<file path="src/rtl/spike_fanout_scheduler.sv">
// ---------------------------------------------------------------------------
// spike_fanout_scheduler
//
// Purpose:
//   Queues incoming spike events (source neuron tags) in a small FIFO and,
//   for each queued source, scans its row of the efferent weight matrix
//   across every destination tag. One synaptic event (dst_tag, weight) is
//   emitted per nonzero weight through a registered valid/ready output
//   stage; zero weights are skipped without costing an output slot.
//   A separate load mode walks the matrix in raster order and drives the
//   matrix write port from a valid/ready weight stream.
//
// Ports:
//   clk, rst                  clock, synchronous active-high reset
//   spike_valid/_tag/_ready   spike event input (ready = queue not full)
//   load_start                pulse in IDLE to begin a full-matrix load
//   load_valid/_weight/_ready load weight stream (ready while loading)
//   load_done                 one-cycle pulse after the final load write
//   src_tag, dst_tag          matrix row / column select
//   write_en, weight_in       matrix write strobe / data
//   weight_out                matrix read data (combinational on the selects)
//   syn_valid/_ready          synaptic event handshake (registered output)
//   syn_dst, syn_weight       synaptic event payload (registered)
//   busy                      scanning/loading, queue non-empty or event pending
// ---------------------------------------------------------------------------
module spike_fanout_scheduler #(
    parameter int numwidth   = 16,
    parameter int tagbits    = 1,
    parameter int numneurons = 2,
    parameter int fifodepth  = 4
) (
    input  logic                clk,
    input  logic                rst,
    input  logic                spike_valid,
    input  logic [tagbits-1:0]  spike_tag,
    output logic                spike_ready,
    input  logic                load_start,
    input  logic                load_valid,
    input  logic [numwidth:0]   load_weight,
    output logic                load_ready,
    output logic                load_done,
    output logic [tagbits-1:0]  src_tag,
    output logic [tagbits-1:0]  dst_tag,
    output logic                write_en,
    output logic [numwidth:0]   weight_in,
    input  logic [numwidth:0]   weight_out,
    output logic                syn_valid,
    input  logic                syn_ready,
    output logic [tagbits-1:0]  syn_dst,
    output logic [numwidth:0]   syn_weight,
    output logic                busy
);

    localparam int ptrbits = (fifodepth > 1) ? $clog2(fifodepth) : 1;

    localparam logic [tagbits-1:0] last_tag = tagbits'(numneurons - 1);
    localparam logic [tagbits-1:0] tag_one  = tagbits'(1);
    localparam logic [ptrbits-1:0] ptr_one  = ptrbits'(1);
    localparam logic [ptrbits:0]   cnt_one  = (ptrbits + 1)'(1);
    localparam logic [ptrbits:0]   cnt_full = (ptrbits + 1)'(fifodepth);

    typedef enum logic [1:0] {
        IDLE = 2'd0,
        SCAN = 2'd1,
        LOAD = 2'd2
    } state_t;

    state_t state_reg, state_next;

    // Spike queue
    logic [tagbits-1:0] fifo_mem [fifodepth];
    logic [ptrbits-1:0] wr_ptr_reg;
    logic [ptrbits-1:0] rd_ptr_reg;
    logic [ptrbits:0]   count_reg;
    logic               fifo_full;
    logic               fifo_empty;
    logic               push;
    logic               pop;
    logic [tagbits-1:0] head;

    // Row / column counters (row only used by load; scan row is the queue head)
    logic [tagbits-1:0] row_reg, row_next;
    logic [tagbits-1:0] col_reg, col_next;

    // Output event register
    logic               syn_valid_reg, syn_valid_next;
    logic [tagbits-1:0] syn_dst_reg, syn_dst_next;
    logic [numwidth:0]  syn_weight_reg, syn_weight_next;
    logic               load_done_reg, load_done_next;

    logic               weight_zero;
    logic               out_free;

    assign fifo_full   = (count_reg == cnt_full);
    assign fifo_empty  = (count_reg == '0);
    assign push        = spike_valid && !fifo_full;
    assign head        = fifo_mem[rd_ptr_reg];
    assign spike_ready = !fifo_full;

    // Queue storage needs no reset: emptiness is tracked by the count alone.
    always_ff @(posedge clk) begin
        if (push) begin
            fifo_mem[wr_ptr_reg] <= spike_tag;
        end
    end

    always_ff @(posedge clk) begin
        if (rst) begin
            wr_ptr_reg <= '0;
            rd_ptr_reg <= '0;
            count_reg  <= '0;
        end else begin
            if (push) begin
                wr_ptr_reg <= wr_ptr_reg + ptr_one;
            end
            if (pop) begin
                rd_ptr_reg <= rd_ptr_reg + ptr_one;
            end
            // push is gated by !full, so a pop in the same cycle never
            // makes room for that push.
            unique case ({push, pop})
                2'b10:   count_reg <= count_reg + cnt_one;
                2'b01:   count_reg <= count_reg - cnt_one;
                default: count_reg <= count_reg;
            endcase
        end
    end

    always_ff @(posedge clk) begin
        if (rst) begin
            state_reg      <= IDLE;
            row_reg        <= '0;
            col_reg        <= '0;
            syn_valid_reg  <= 1'b0;
            syn_dst_reg    <= '0;
            syn_weight_reg <= '0;
            load_done_reg  <= 1'b0;
        end else begin
            state_reg      <= state_next;
            row_reg        <= row_next;
            col_reg        <= col_next;
            syn_valid_reg  <= syn_valid_next;
            syn_dst_reg    <= syn_dst_next;
            syn_weight_reg <= syn_weight_next;
            load_done_reg  <= load_done_next;
        end
    end

    always_comb begin
        state_next      = state_reg;
        row_next        = row_reg;
        col_next        = col_reg;
        syn_valid_next  = syn_valid_reg;
        syn_dst_next    = syn_dst_reg;
        syn_weight_next = syn_weight_reg;
        load_done_next  = 1'b0;
        pop             = 1'b0;
        src_tag         = '0;
        dst_tag         = '0;
        write_en        = 1'b0;
        weight_in       = '0;
        load_ready      = 1'b0;
        weight_zero     = (weight_out == '0);
        out_free        = !syn_valid_reg || syn_ready;

        // Pending event consumed; a capture below in the same cycle overrides.
        if (syn_valid_reg && syn_ready) begin
            syn_valid_next = 1'b0;
        end

        unique case (state_reg)
            IDLE: begin
                if (load_start) begin
                    state_next = LOAD;
                    row_next   = '0;
                    col_next   = '0;
                end else if (!fifo_empty) begin
                    state_next = SCAN;
                    col_next   = '0;
                end
            end

            SCAN: begin
                src_tag = head;
                dst_tag = col_reg;
                // Zero weights always advance; nonzero ones wait for a free
                // output register so nothing is overwritten while held.
                if (weight_zero || out_free) begin
                    if (!weight_zero) begin
                        syn_valid_next  = 1'b1;
                        syn_dst_next    = col_reg;
                        syn_weight_next = weight_out;
                    end
                    if (col_reg == last_tag) begin
                        pop      = 1'b1;
                        col_next = '0;
                        // Another spike already queued: start its row next
                        // cycle without returning through IDLE.
                        if (count_reg > cnt_one) begin
                            state_next = SCAN;
                        end else begin
                            state_next = IDLE;
                        end
                    end else begin
                        col_next = col_reg + tag_one;
                    end
                end
            end

            LOAD: begin
                load_ready = 1'b1;
                src_tag    = row_reg;
                dst_tag    = col_reg;
                weight_in  = load_weight;
                write_en   = load_valid;
                if (load_valid) begin
                    if (col_reg == last_tag) begin
                        col_next = '0;
                        if (row_reg == last_tag) begin
                            row_next       = '0;
                            state_next     = IDLE;
                            load_done_next = 1'b1;
                        end else begin
                            row_next = row_reg + tag_one;
                        end
                    end else begin
                        col_next = col_reg + tag_one;
                    end
                end
            end

            default: begin
                state_next = IDLE;
            end
        endcase
    end

    assign syn_valid  = syn_valid_reg;
    assign syn_dst    = syn_dst_reg;
    assign syn_weight = syn_weight_reg;
    assign load_done  = load_done_reg;
    assign busy       = (state_reg != IDLE) || !fifo_empty || syn_valid_reg;

endmodule
</file>
<file path="config.mk">
export PLATFORM = asap7
export DESIGN_NAME = spike_fanout_scheduler
export DESIGN_NICKNAME = d
export VERILOG_FILES = /design/src/rtl/spike_fanout_scheduler.sv
export SDC_FILE = /design/constraint.sdc
export NUM_CORES = 1
export LEC_CHECK = 0
export ABC_AREA = 0
export BUFFER_PORTS_ARGS = -buffer_cell BUFx2_ASAP7_75t_R
export CAP_MARGIN = 20
export CORE_AREA = 2 2 10.9 11.1
export CORNER = WC
export DETAILED_ROUTE_END_ITERATION = 10
export DIE_AREA = 0 0 12.9 13.1
export PLACE_DENSITY = 0.66
export SETUP_SLACK_MARGIN = 20.0
export SLEW_MARGIN = 20
export SYNTH_ARGS = -nofsm -noshare
export SYNTH_HDL_FRONTEND = slang
export SYNTH_SLANG_ARGS = --single-unit
</file>
<file path="constraint.sdc">
# times in ps, capacitances in fF
create_clock -name clk -period 450 [get_ports clk]
set_clock_uncertainty 10 [all_clocks]
set_input_delay 45 -clock clk [delete_from_list [all_inputs] [get_ports clk]]
set_output_delay 45 -clock clk [all_outputs]
set_load 1 [all_outputs]
</file>
Word-level counts from Yosys, hierarchy flattened

Memory sizes are Yosys's and may differ from the RTL's. A register that Yosys moved wholly into a read port is not among the register bits.
Cells that the tools add are included.

Add/sub/neg operators: 6
Order comparisons: 1
Equal/unequal tests: 12
Mux-type cells: 38
Bitwise operators: 4
Reduce and logical (&&, ||, !) cells: 22

Operators with widths:

| operator            | number |
|---|---|
| $mux 1              | 23 |
| $mux 2              | 9 |
| $logic_not 17->1    | 1 |
| $mux 17             | 1 |
| $ne 2x2->1 const B  | 6 |
| $reduce_and 4->1    | 2 |
| $pmux 2 s3          | 1 |
| $pmux 3 s2          | 1 |
| $reduce_and 6->1    | 1 |
| $reduce_bool 2->1   | 3 |
| $add 2x1->2 const B | 2 |
| $eq 2x1->1 const B  | 2 |
| $eq 2x2->1 const B  | 2 |
| $logic_or 1x1->1    | 4 |
| $not 1->1           | 4 |
| $pmux 1 s2          | 2 |
| $reduce_or 4->1     | 1 |
| $add 3x1->3 const B | 1 |
| $eq 3x3->1 const B  | 1 |
| $gt 3x1->1 const B  | 1 |
| $logic_not 1->1     | 3 |
| $logic_not 3->1     | 1 |
| $ne 3x3->1 const B  | 1 |
| $pmux 1 s3          | 1 |
| other kinds (7)     | 9 |

Flip-flop bits (word level): 31
Memory bits (writable): 4
Input port bits: 41
Output and inout port bits: 43
Word-level logic and storage cells: 94
Memories kept: 1

Memories:

| memory   | depth | width | read ports | clocked after Yosys merged registers in | wr ports | line | source |
|---|---|---|---|---|---|---|---|
| fifo_mem | 4     | 1     | 1          | 1                                       | 1        | 71   | `logic [tagbits-1:0] fifo_mem [fifodepth];` |

Longest topological paths before layout

Gate-level depths: netlist (run 1).

Depth after elaboration: 7
Depth in mapped cells: 9
Mapped depth without buffers: 7

Worst setup path after synthesis (run 1)

No wires, ideal clock.

Path kind: register -> register
Start: reg state_reg[1]
End: reg (tool-made name)
Data arrival time: 381.6 ps
Data required time: 411.9 ps
Path slack: 30.4 ps
Stages on the path, launching flop included: 7
Clock period less this slack: 419.6 ps
Cell sequence: DFFHQNx1 > INVx1 > OR3x1 > OR3x1 > AO21x1 > XOR2x2 > AND2x4

RTL lines:

| item                   | line | source |
|---|---|---|
| from (decl)            | 68   | `state_t state_reg, state_next;` |
| from (signal assigned) | 139  | `state_reg <= state_next;` |

Worst setup path after layout (run 1)

Start: reg state_reg[0]
End: reg syn_dst_reg (netlist: syn_dst)

Cells in the longest elaborated chain, start to end: 2

RTL lines:

| item                       | line | source |
|---|---|---|
| $eq 2x1->1                 | 171  | `unique case (state_reg)` |
| $reduce_and 3->1 (no line) | -    |  |
| to (signal assigned)       | 143  | `syn_dst_reg <= syn_dst_next;` |
| to (decl)                  | 87   | `logic [tagbits-1:0] syn_dst_reg, syn_dst_next;` |

No other way between the ends.
A chain may end at the register's enable or synchronous reset.

==> impl_metrics.ini, run 1 <==
[outcome]
status = completed

[place]
portBuffers = 83
gp_congestion = 0.567
hpwlAfterDp_microns = 591

[clock_tree]
clkSlewWorstSetupHoldPaths_ps = 52
cts-htree-levels = 2
clock-root-buffer = BUFx2
cts_buffers = 5
cts_tree = built
clock_latency_ps = 79
cts_max_path_buffers = 2
cts.sinks = 37

[power_and_ir_drop]
total_power_mw = 0.303
p_leak_nw = 493
peakVddDrop_mv = 2.09
powerDensity_mw_per_mm2 = 7780

[finish]
fin_nets = 388
largest_reg_flops = 17
antenna_cells = 0
synthToLayoutAreaGrowth_pct = 27.3
layout_common_cells = BUFx2 (110), DFFHQNx1 (37), INVx1 (35), AND3x1 (31), AO21x1 (31)
final_common_cell = BUFx2
final_core_util_pct = 49.7
drive_gt1_share_pct = 46.7

[setup_path]
critPathArrivalTime_ps = 466
worstPathRequired_ps = 500
cp-end-kind = flop
reg2reg_from = state_reg[0]$_SDFFE_PP0P_
critical_path_class = flop to flop
cp_max_fo = 19
crit_path_start_kind = flop
crit_start = state_reg[0]$_SDFFE_PP0P_

[routing]
drc = 0
wl_m3_microns = 342
ant_nets = 0
m4_length_microns = 81
dr.pass1.iters = 4
drt_iter0_drc = 82
wl_m2_microns = 285
wl_microns = 760
wl_per_cell_microns = 1.84
vias = 2556
via_per_inst = 6.19

[synth]
async_flop_share_pct = 0
ys_warn_count = 1
synth_seq_cells = 37
synth_seq_area_share_pct = 35.3
synth_top_area_share_pct = 35.3
yosys-top-cells-area = DFFHQNx1 (35%), AND3x1 (8.9%), AO21x1 (8.9%), OA211x2 (8.0%), INVx1 (5.3%)
synth_area_sq_um = 30.6
synth.avg_cell_area_sq_um = 0.115
synth.net_count = 306
yosys.area.top_type = DFFHQNx1
synth_cells = 265
synth_ff_type = DFFHQNx1
ys_types = 29

[floorplan]
io_pins = 84
placementRows = 33
dieArea_sq_um = 169
coreArea_sq_um = 78.4
initial_core_util_pct = 39.0
die_height_microns = 13.1
die_x_microns = 12.9

[min_path]
hp-start = rst
hp-class = input pin to flop

[global_routing]
grt_pass1_wl_mm = 1.17
grt_use_total_pct = 5.36
grt_max_degree = 26
gr-total-overflow = 0
grt_pass1_vias = 2468

[run]
cap_violations = 0

[timing]
min_period_ps = 417
period_share_pct = 92.6
drv_slew = 0
hold_viol = 0
fmax_mhz = 2400
grt_setup_unrepaired = no
slew_headroom_pct = 29.8
setup_viol = 0
worstMarginPinSlew_ps = 225
fin_setup_tns_ps = 0
where the power goes:
group          leakage, nW  internal [mW]  switching [mW]  total, mW
combinational          376         0.0720          0.0608      0.133
clock                 16.5         0.0294          0.0256     0.0551
sequential             101          0.106         0.00860      0.115
total                  493          0.207          0.0950      0.303
logic make-up (layout without fill, tap and decap cells):
logic type | count (synthesis) | count (layout) | synth area share (%)
flops | 37 | 37 | 35.3
xor+xnor | 2 | 2 | 1.05
simple gates | 85 | 85 | 25.8
buf+inv | 72 | 154 | 14.5
compound gates | 69 | 69 | 23.4
final cells by class:
type,count,area (sq um)
Timing Repair Buffer,109,8.18
Clock buffer,7,0.919
Sequential cell,37,10.8
Fill cell,434,39.5
Inverter,38,1.71
Multi-Input combinational cell,156,15.4
Tap cell,66,1.92
Yosys cell counts, types with 2 or more instances:
cell type,count
DFFHQNx1,37
INVx1,37
AND3x1,31
AO21x1,31
OA211x2,21
BUFx2,19
BUFx3,14
NAND2x1,14
OR3x1,9
NOR2x1,7
OA21x2,6
OR2x2,6
OR4x1,6
AND2x2,4
AOI21x1,4
OAI21x1,4
AND2x4,2
AND4x1,2
stage by stage:
stage          setup WS [ps]  hold WS, ps  area [sq um]  cells
6_report                33.3         11.6          38.9    413
5_1_grt                 21.3         9.65          38.9    413
3_5_place_dp            17.7         81.8          36.2    385
3_3_place_gp            21.6         81.5          36.2    385
4_1_cts                 16.5         11.8          38.7    411
2_1_floorplan           30.4         47.7          30.6    265
layer usage:
layer / vias to the layer above / GRT usage (%) / part of all wire [%]
M7: - / 0 / 0
M6: 0 / 0 / 0
M5: 0 / 2.36 / 6.6
M4: 57 / 3.11 / 11
M3: 157 / 10.4 / 45
M2: 1301 / 10.4 / 38
M1: 1041 / - / -
critical path: stages, from the launching register on:
cell and delay, ps:
DFFHQNx1 89, BUFx2 49, INVx2 22, AND2x4 39, OA21x2 63, NAND2x2 36, BUFx6f 41, OA211x2 44
final timing paths:
kind,depth (start not counted),slack (ps),end
min reg2reg,2,93,fifo_mem[3]$_DFFE_PP_
max,7,33,syn_dst$_SDFFE_PP0P_
min,3,12,row_reg$_SDFFE_PP0P_
max reg2reg,7,33,syn_dst$_SDFFE_PP0P_
timing repair:
item                       4_1_cts  5_1_grt
hold endpoints to repair        25        0
setup endpoints to repair        3       38
pin swaps                        0        1
setup buffers                    0        1
cloned                           0        1
resized for setup                4        4
hold buffers                    19        0
Note: power is estimated with default switching activity, not from simulation.
==> inputs of run 2 (changes only) <==
CORE_AREA = 1 1 9.9 10.1   (was 2 2 10.9 11.1)
DIE_AREA = 0 0 10.9 11.1   (was 0 0 12.9 13.1)
==> impl_metrics.ini, run 2 (same netlist as run 1, synthesis figures left out) <==
[finish]
fin_area_sq_um = 38.8
fin_nets = 390
final_common_cell = BUFx2
layout_common_cells = BUFx2 (112), DFFHQNx1 (37), INVx1 (36), AND3x1 (31), AO21x1 (31)
final_core_util_pct = 49.2
seq_area_sq_um = 10.8
synthToLayoutAreaGrowth_pct = 26.8
drive_gt1_share_pct = 46.9
largest_reg_flops = 17
multiInputGateArea_sq_um = 15.4
fillers = 441
instances_no_fill = 416
antenna_cells = 0

[clock_tree]
clock_latency_ps = 77
cts.sinks = 37
cts_max_path_buffers = 2
cts_buffers = 5
cts-htree-levels = 2
cts_tree = built
clock-root-buffer = BUFx2
clkSlewWorstSetupHoldPaths_ps = 54

[floorplan]
dieArea_sq_um = 121
die_height_microns = 11.1
initial_core_util_pct = 38.8
io_pins = 84
die_x_microns = 10.9
coreArea_sq_um = 78.9
placementRows = 33

[routing]
dr.pass1.iters = 3
drc = 0
wl_per_cell_microns = 1.57
ant_nets = 0
via_per_inst = 6.00
drt_iter0_drc = 42
vias = 2494
wl_microns = 652

[timing]
min_period_ps = 410
fmax_mhz = 2440
hold_viol = 0
worstMarginPinSlew_ps = 231
grt_setup_unrepaired = no
period_share_pct = 91.2
worst_slack_ps = 39.6
fin_setup_tns_ps = 0
drv_slew = 0
setup_viol = 0
hold_ws_ps = 9.57
slew_headroom_pct = 27.9

[power_and_ir_drop]
powerDensity_mw_per_mm2 = 7440
total_power_mw = 0.289
p_leak_nw = 489
peakVddDrop_mv = 2.11

[global_routing]
grt_pass1_vias = 2474
grt_use_total_pct = 6.74
grt_max_degree = 26
gr-total-overflow = 0
grt_pass1_wl_mm = 1.08

[min_path]
hp-start = rst
worst_hold_path.endpoint = wr_ptr_reg[0]$_SDFFE_PP0P_
hp-class = input pin to flop
min_path_cells = 3

[outcome]
status = completed

[setup_path]
cp-end-kind = output port
cp_max_fo = 20
crit-reg2reg-capture = rd_ptr_reg[1]$_SDFFE_PP0P_
rrSetupSlack_ps = 52
r2r_cells = 6
critical_path_class = flop to output port
crit_path_start_kind = flop
worstPathRequired_ps = 395
critPathArrivalTime_ps = 355
reg2reg_from = state_reg[1]$_SDFFE_PP0P_

[run]
cap_violations = 0

[place]
pre_cts_ws_ps = 19.8
hpwlAfterDp_microns = 501
dp.cells = 385
gp_congestion = 0.543
portBuffers = 83
dpl-instance-area_sq_um = 36.2
==> run 2: cell types whose count changed in the layout (fill, tap and decap cells not counted), sizes merged <==
cell	before	now
BUF	116	118
INV	38	39
==> run 2: layer usage <==
layer	track usage, %	wire, microns
M6	0	0
M2	13.9	255
M3	13.2	307
M5	2.96	39
M4	2.89	50
M7	0	0
==> run 2: worst max-delay path, cell delays in order (launching register included) <==
cell      delay [ps]
DFFHQNx1          89
INVx1             24
BUFx6f            41
NAND2x2           25
INVx2             22
AO32x1            47
BUFx2             32
==> run 2: cell type report <==
cell class | count | share of cell area (%)
clock buffer | 7 | 1.43
clock inverter | 1 | 0.188
inverter | 38 | 4.36
multi-input combinational | 156 | 39.8
sequential | 37 | 27.8
tap | 66 | 4.96
timing repair buffer | 111 | 21.5
==> run 2: how the worst max path moves through the flow <==
stage                                          from             to  slack, ps  cells past startpoint
after floorplan           state_reg[1]$_SDFFE_PP0P_           flop         30                      6
after global placement               weight_out[11]           flop         24                      7
after detailed placement             weight_out[11]           flop         20                      7
after CTS                 state_reg[0]$_SDFFE_PP0P_  weight_in[13]         18                      4
after global routing      state_reg[1]$_SDFFE_PP0P_        src_tag         20                      6
final                     state_reg[1]$_SDFFE_PP0P_        src_tag         40                      6
==> run 2: report_power, final <==
part	internal (mW)	switching [mW]	total (mW)
clock network	0.0145	0.0250	0.0394
registers	0.106	0.00851	0.115
logic	0.0739	0.0604	0.135
total	0.194	0.0939	0.289
==> run 2: timing repair <==
item,4_1_cts,5_1_grt
setup buffers,0,4
endpoints found under the hold margin,25,0
hold buffers,19,0
gates resized for setup,4,3
endpoints found under the setup margin,3,37
pin swaps,0,1
==> inputs of run 3 (changes only) <==
ABC_AREA = 1   (was 0)
CORE_AREA = 1 1 9.8 10   (was 1 1 9.9 10.1)
DIE_AREA = 0 0 10.8 11   (was 0 0 10.9 11.1)
==> impl_metrics.ini, run 3 <==
[finish]
fillers = 420
synthToLayoutAreaGrowth_pct = 34.1
final_core_util_pct = 51.7
fin_nets = 401
final_common_cell = BUFx2
largest_reg_flops = 17
antenna_cells = 0
layout_common_cells = BUFx2 (118), INVx1 (43), DFFHQNx1 (37), OA21x2 (34), AND3x1 (27)
drive_gt1_share_pct = 49.0

[synth]
synth_ff_type = DFFHQNx1
synth_cells = 251
synth.avg_cell_area_sq_um = 0.120
synth_most_common_cell = INVx1
synth_area_sq_um = 30.0
async_flop_share_pct = 0
yosys-top-cells-area = DFFHQNx1 (36%), OA21x2 (12%), AND3x1 (7.9%), INVx1 (6.6%), AOI21x1 (5.0%)
synth_common_cells = INVx1 (45), DFFHQNx1 (37), OA21x2 (34), AND3x1 (27), NOR2x1 (17)
synth.net_count = 292
synth_seq_area_share_pct = 35.9
ys_warn_count = 1
ys_types = 30
synth_seq_cells = 37
synth_top_area_share_pct = 35.9
yosys.area.top_type = DFFHQNx1

[clock_tree]
cts_buffers = 5
cts_setup_buffers = 0
cts.sinks = 37
clock_latency_ps = 81
cts_max_path_buffers = 2
clkSlewWorstSetupHoldPaths_ps = 64
cts_tree = built
cts-htree-levels = 2
clock-root-buffer = BUFx2

[floorplan]
dieArea_sq_um = 119
io_pins = 84
die_height_microns = 11
die_x_microns = 10.8
placementRows = 33
initial_core_util_pct = 38.5
coreArea_sq_um = 77.9

[power_and_ir_drop]
sw_frac_of_total_pct = 36.8
combPwrFrac_pct = 48.3
power_frac_seq_pct = 37.6
clkPwrFrac_pct = 14.0
peakVddDrop_mv = 2.19
p_int_mw = 0.210
powerDensity_mw_per_mm2 = 8260
switchingPower_mw = 0.122
p_leak_nw = 495

[global_routing]
grt_pass1_wl_mm = 1.04
grt_use_total_pct = 6.70
grt_pass1_vias = 2450
gr-total-overflow = 0
grt_max_degree = 24

[timing]
setup_viol = 0
drv_slew = 0
hold_ws_ps = 5.94
worstMarginPinSlew_ps = 117
min_period_ps = 424
hold_viol = 0
period_share_pct = 94.3
fmax_mhz = 2360
slew_headroom_pct = 63.3
grt_setup_unrepaired = yes
fin_setup_tns_ps = 0

[routing]
drc = 0
vias = 2442
drt_iter0_drc = 32
m4_length_microns = 59
wl_microns = 635
wl_m3_microns = 307
wl_m2_microns = 238
dr.pass1.iters = 3
ant_nets = 0
via_per_inst = 5.72
wl_per_cell_microns = 1.49

[setup_path]
worstPathRequired_ps = 395
crit-reg2reg-capture = syn_weight[12]$_SDFFE_PP0P_
path_cells = NAND2x1 > INVx2 > AO32x1 > BUFx2
critPathArrivalTime_ps = 369
critPathMaxStageDelay_ps = 111
r2r_cells = 5
cp-end-kind = output port
crit_start = state_reg[1]$_SDFFE_PP0P_
cp_slowest_cell = DFFHQNx1
reg2reg_from = state_reg[1]$_SDFFE_PP0P_
crit_path_start_kind = flop
crit_end = src_tag
cp_max_fo = 5
critical_path_class = flop to output port
rrSetupSlack_ps = 41

[min_path]
hp-class = input pin to flop

[place]
hpwlAfterDp_microns = 492
gp_congestion = 0.551
portBuffers = 83

[run]
cap_violations = 0

[outcome]
status = completed
## run 3: final cells by class
type / instances / area, sq um / area share, %
clock buffer: 6 / 0.569 / 1.41
clock inverter: 2 / 0.394 / 0.977
inverter: 48 / 2.20 / 5.47
multi-input combinational: 154 / 16.1 / 39.8
sequential: 37 / 10.8 / 26.8
tap: 66 / 1.92 / 4.78
timing repair buffer: 114 / 8.35 / 20.7
## run 3: cells by family (layout without fill, tap and decap cells)
kind of cell / after synthesis / count (layout) / share of synthesized area [%]
compound gates: 72 / 72 / 25.7
buf+inv: 60 / 170 / 10.6
flops: 37 / 37 / 35.9
xor+xnor: 1 / 1 / 0.534
simple gates: 81 / 81 / 27.2
## run 3: repair_timing
action / 4_1_cts / 5_1_grt
gates resized for setup: 2 / 1
cloned: 0 / 0
hold buffers: 17 / 9
hold endpoints to repair: 21 / 9
setup endpoints to repair: 2 / 2
## run 3: power by group through the flow
stage / Combinational (mW) / Clock (mW) / Sequential [mW]
after global routing: 0.170 / 0.0497 / 0.127
after CTS: 0.161 / 0.0469 / 0.125
after detailed placement: 0.158 / 0 / 0.129
final: 0.161 / 0.0467 / 0.125
after global placement: 0.157 / 0 / 0.129
after floorplan: 0.124 / 0 / 0.129
## run 3: how the worst min path moves through the flow
stage | to | cells after the start | start | slack [ps]
final | syn_weight[3]$_SDFFE_PP0P_ | 3 | weight_out[3] | 6
after global routing | syn_weight[3]$_SDFFE_PP0P_ | 3 | weight_out[3] | 0.4
after CTS | syn_weight[5]$_SDFFE_PP0P_ | 4 | weight_out[5] | 2
after detailed placement | syn_dst$_SDFFE_PP0P_ | 1 | syn_dst$_SDFFE_PP0P_ | 68
after global placement | syn_weight[8]$_SDFFE_PP0P_ | 1 | syn_weight[8]$_SDFFE_PP0P_ | 68
after floorplan | fifo_mem[2]$_DFFE_PP_ | 1 | spike_tag | 48
## run 3: critical path, delay by kind of cell (launching register included)
family / cells / cell delay [ps]
buffers and inverters: 2 / 65
AND/OR/NAND/NOR: 1 / 61
AO/OA/AOI/OAI: 1 / 52
flip-flops: 1 / 111
## run 3: through the flow
step	cells	power [mW]	area [sq um]	setup WS, ps
finish	427	0.333	40.3	25.8
detailed placement	393	0.287	37.4	46.3
global route	427	0.346	40.3	14.9
CTS	418	0.333	39.6	22.2
global placement	393	0.286	37.4	54.0
floorplan	251	0.253	30.0	58.2
## run 3: layer usage
layer | vias up | share of wire [%] | global-route usage (%)
M1 | 1029 | - | -
M2 | 1242 | 37 | 13.8
M3 | 120 | 48 | 13.4
M4 | 51 | 9.3 | 3.54
M5 | 0 | 4.7 | 1.92
M6 | 0 | 0 | 0
M7 | - | 0 | 0
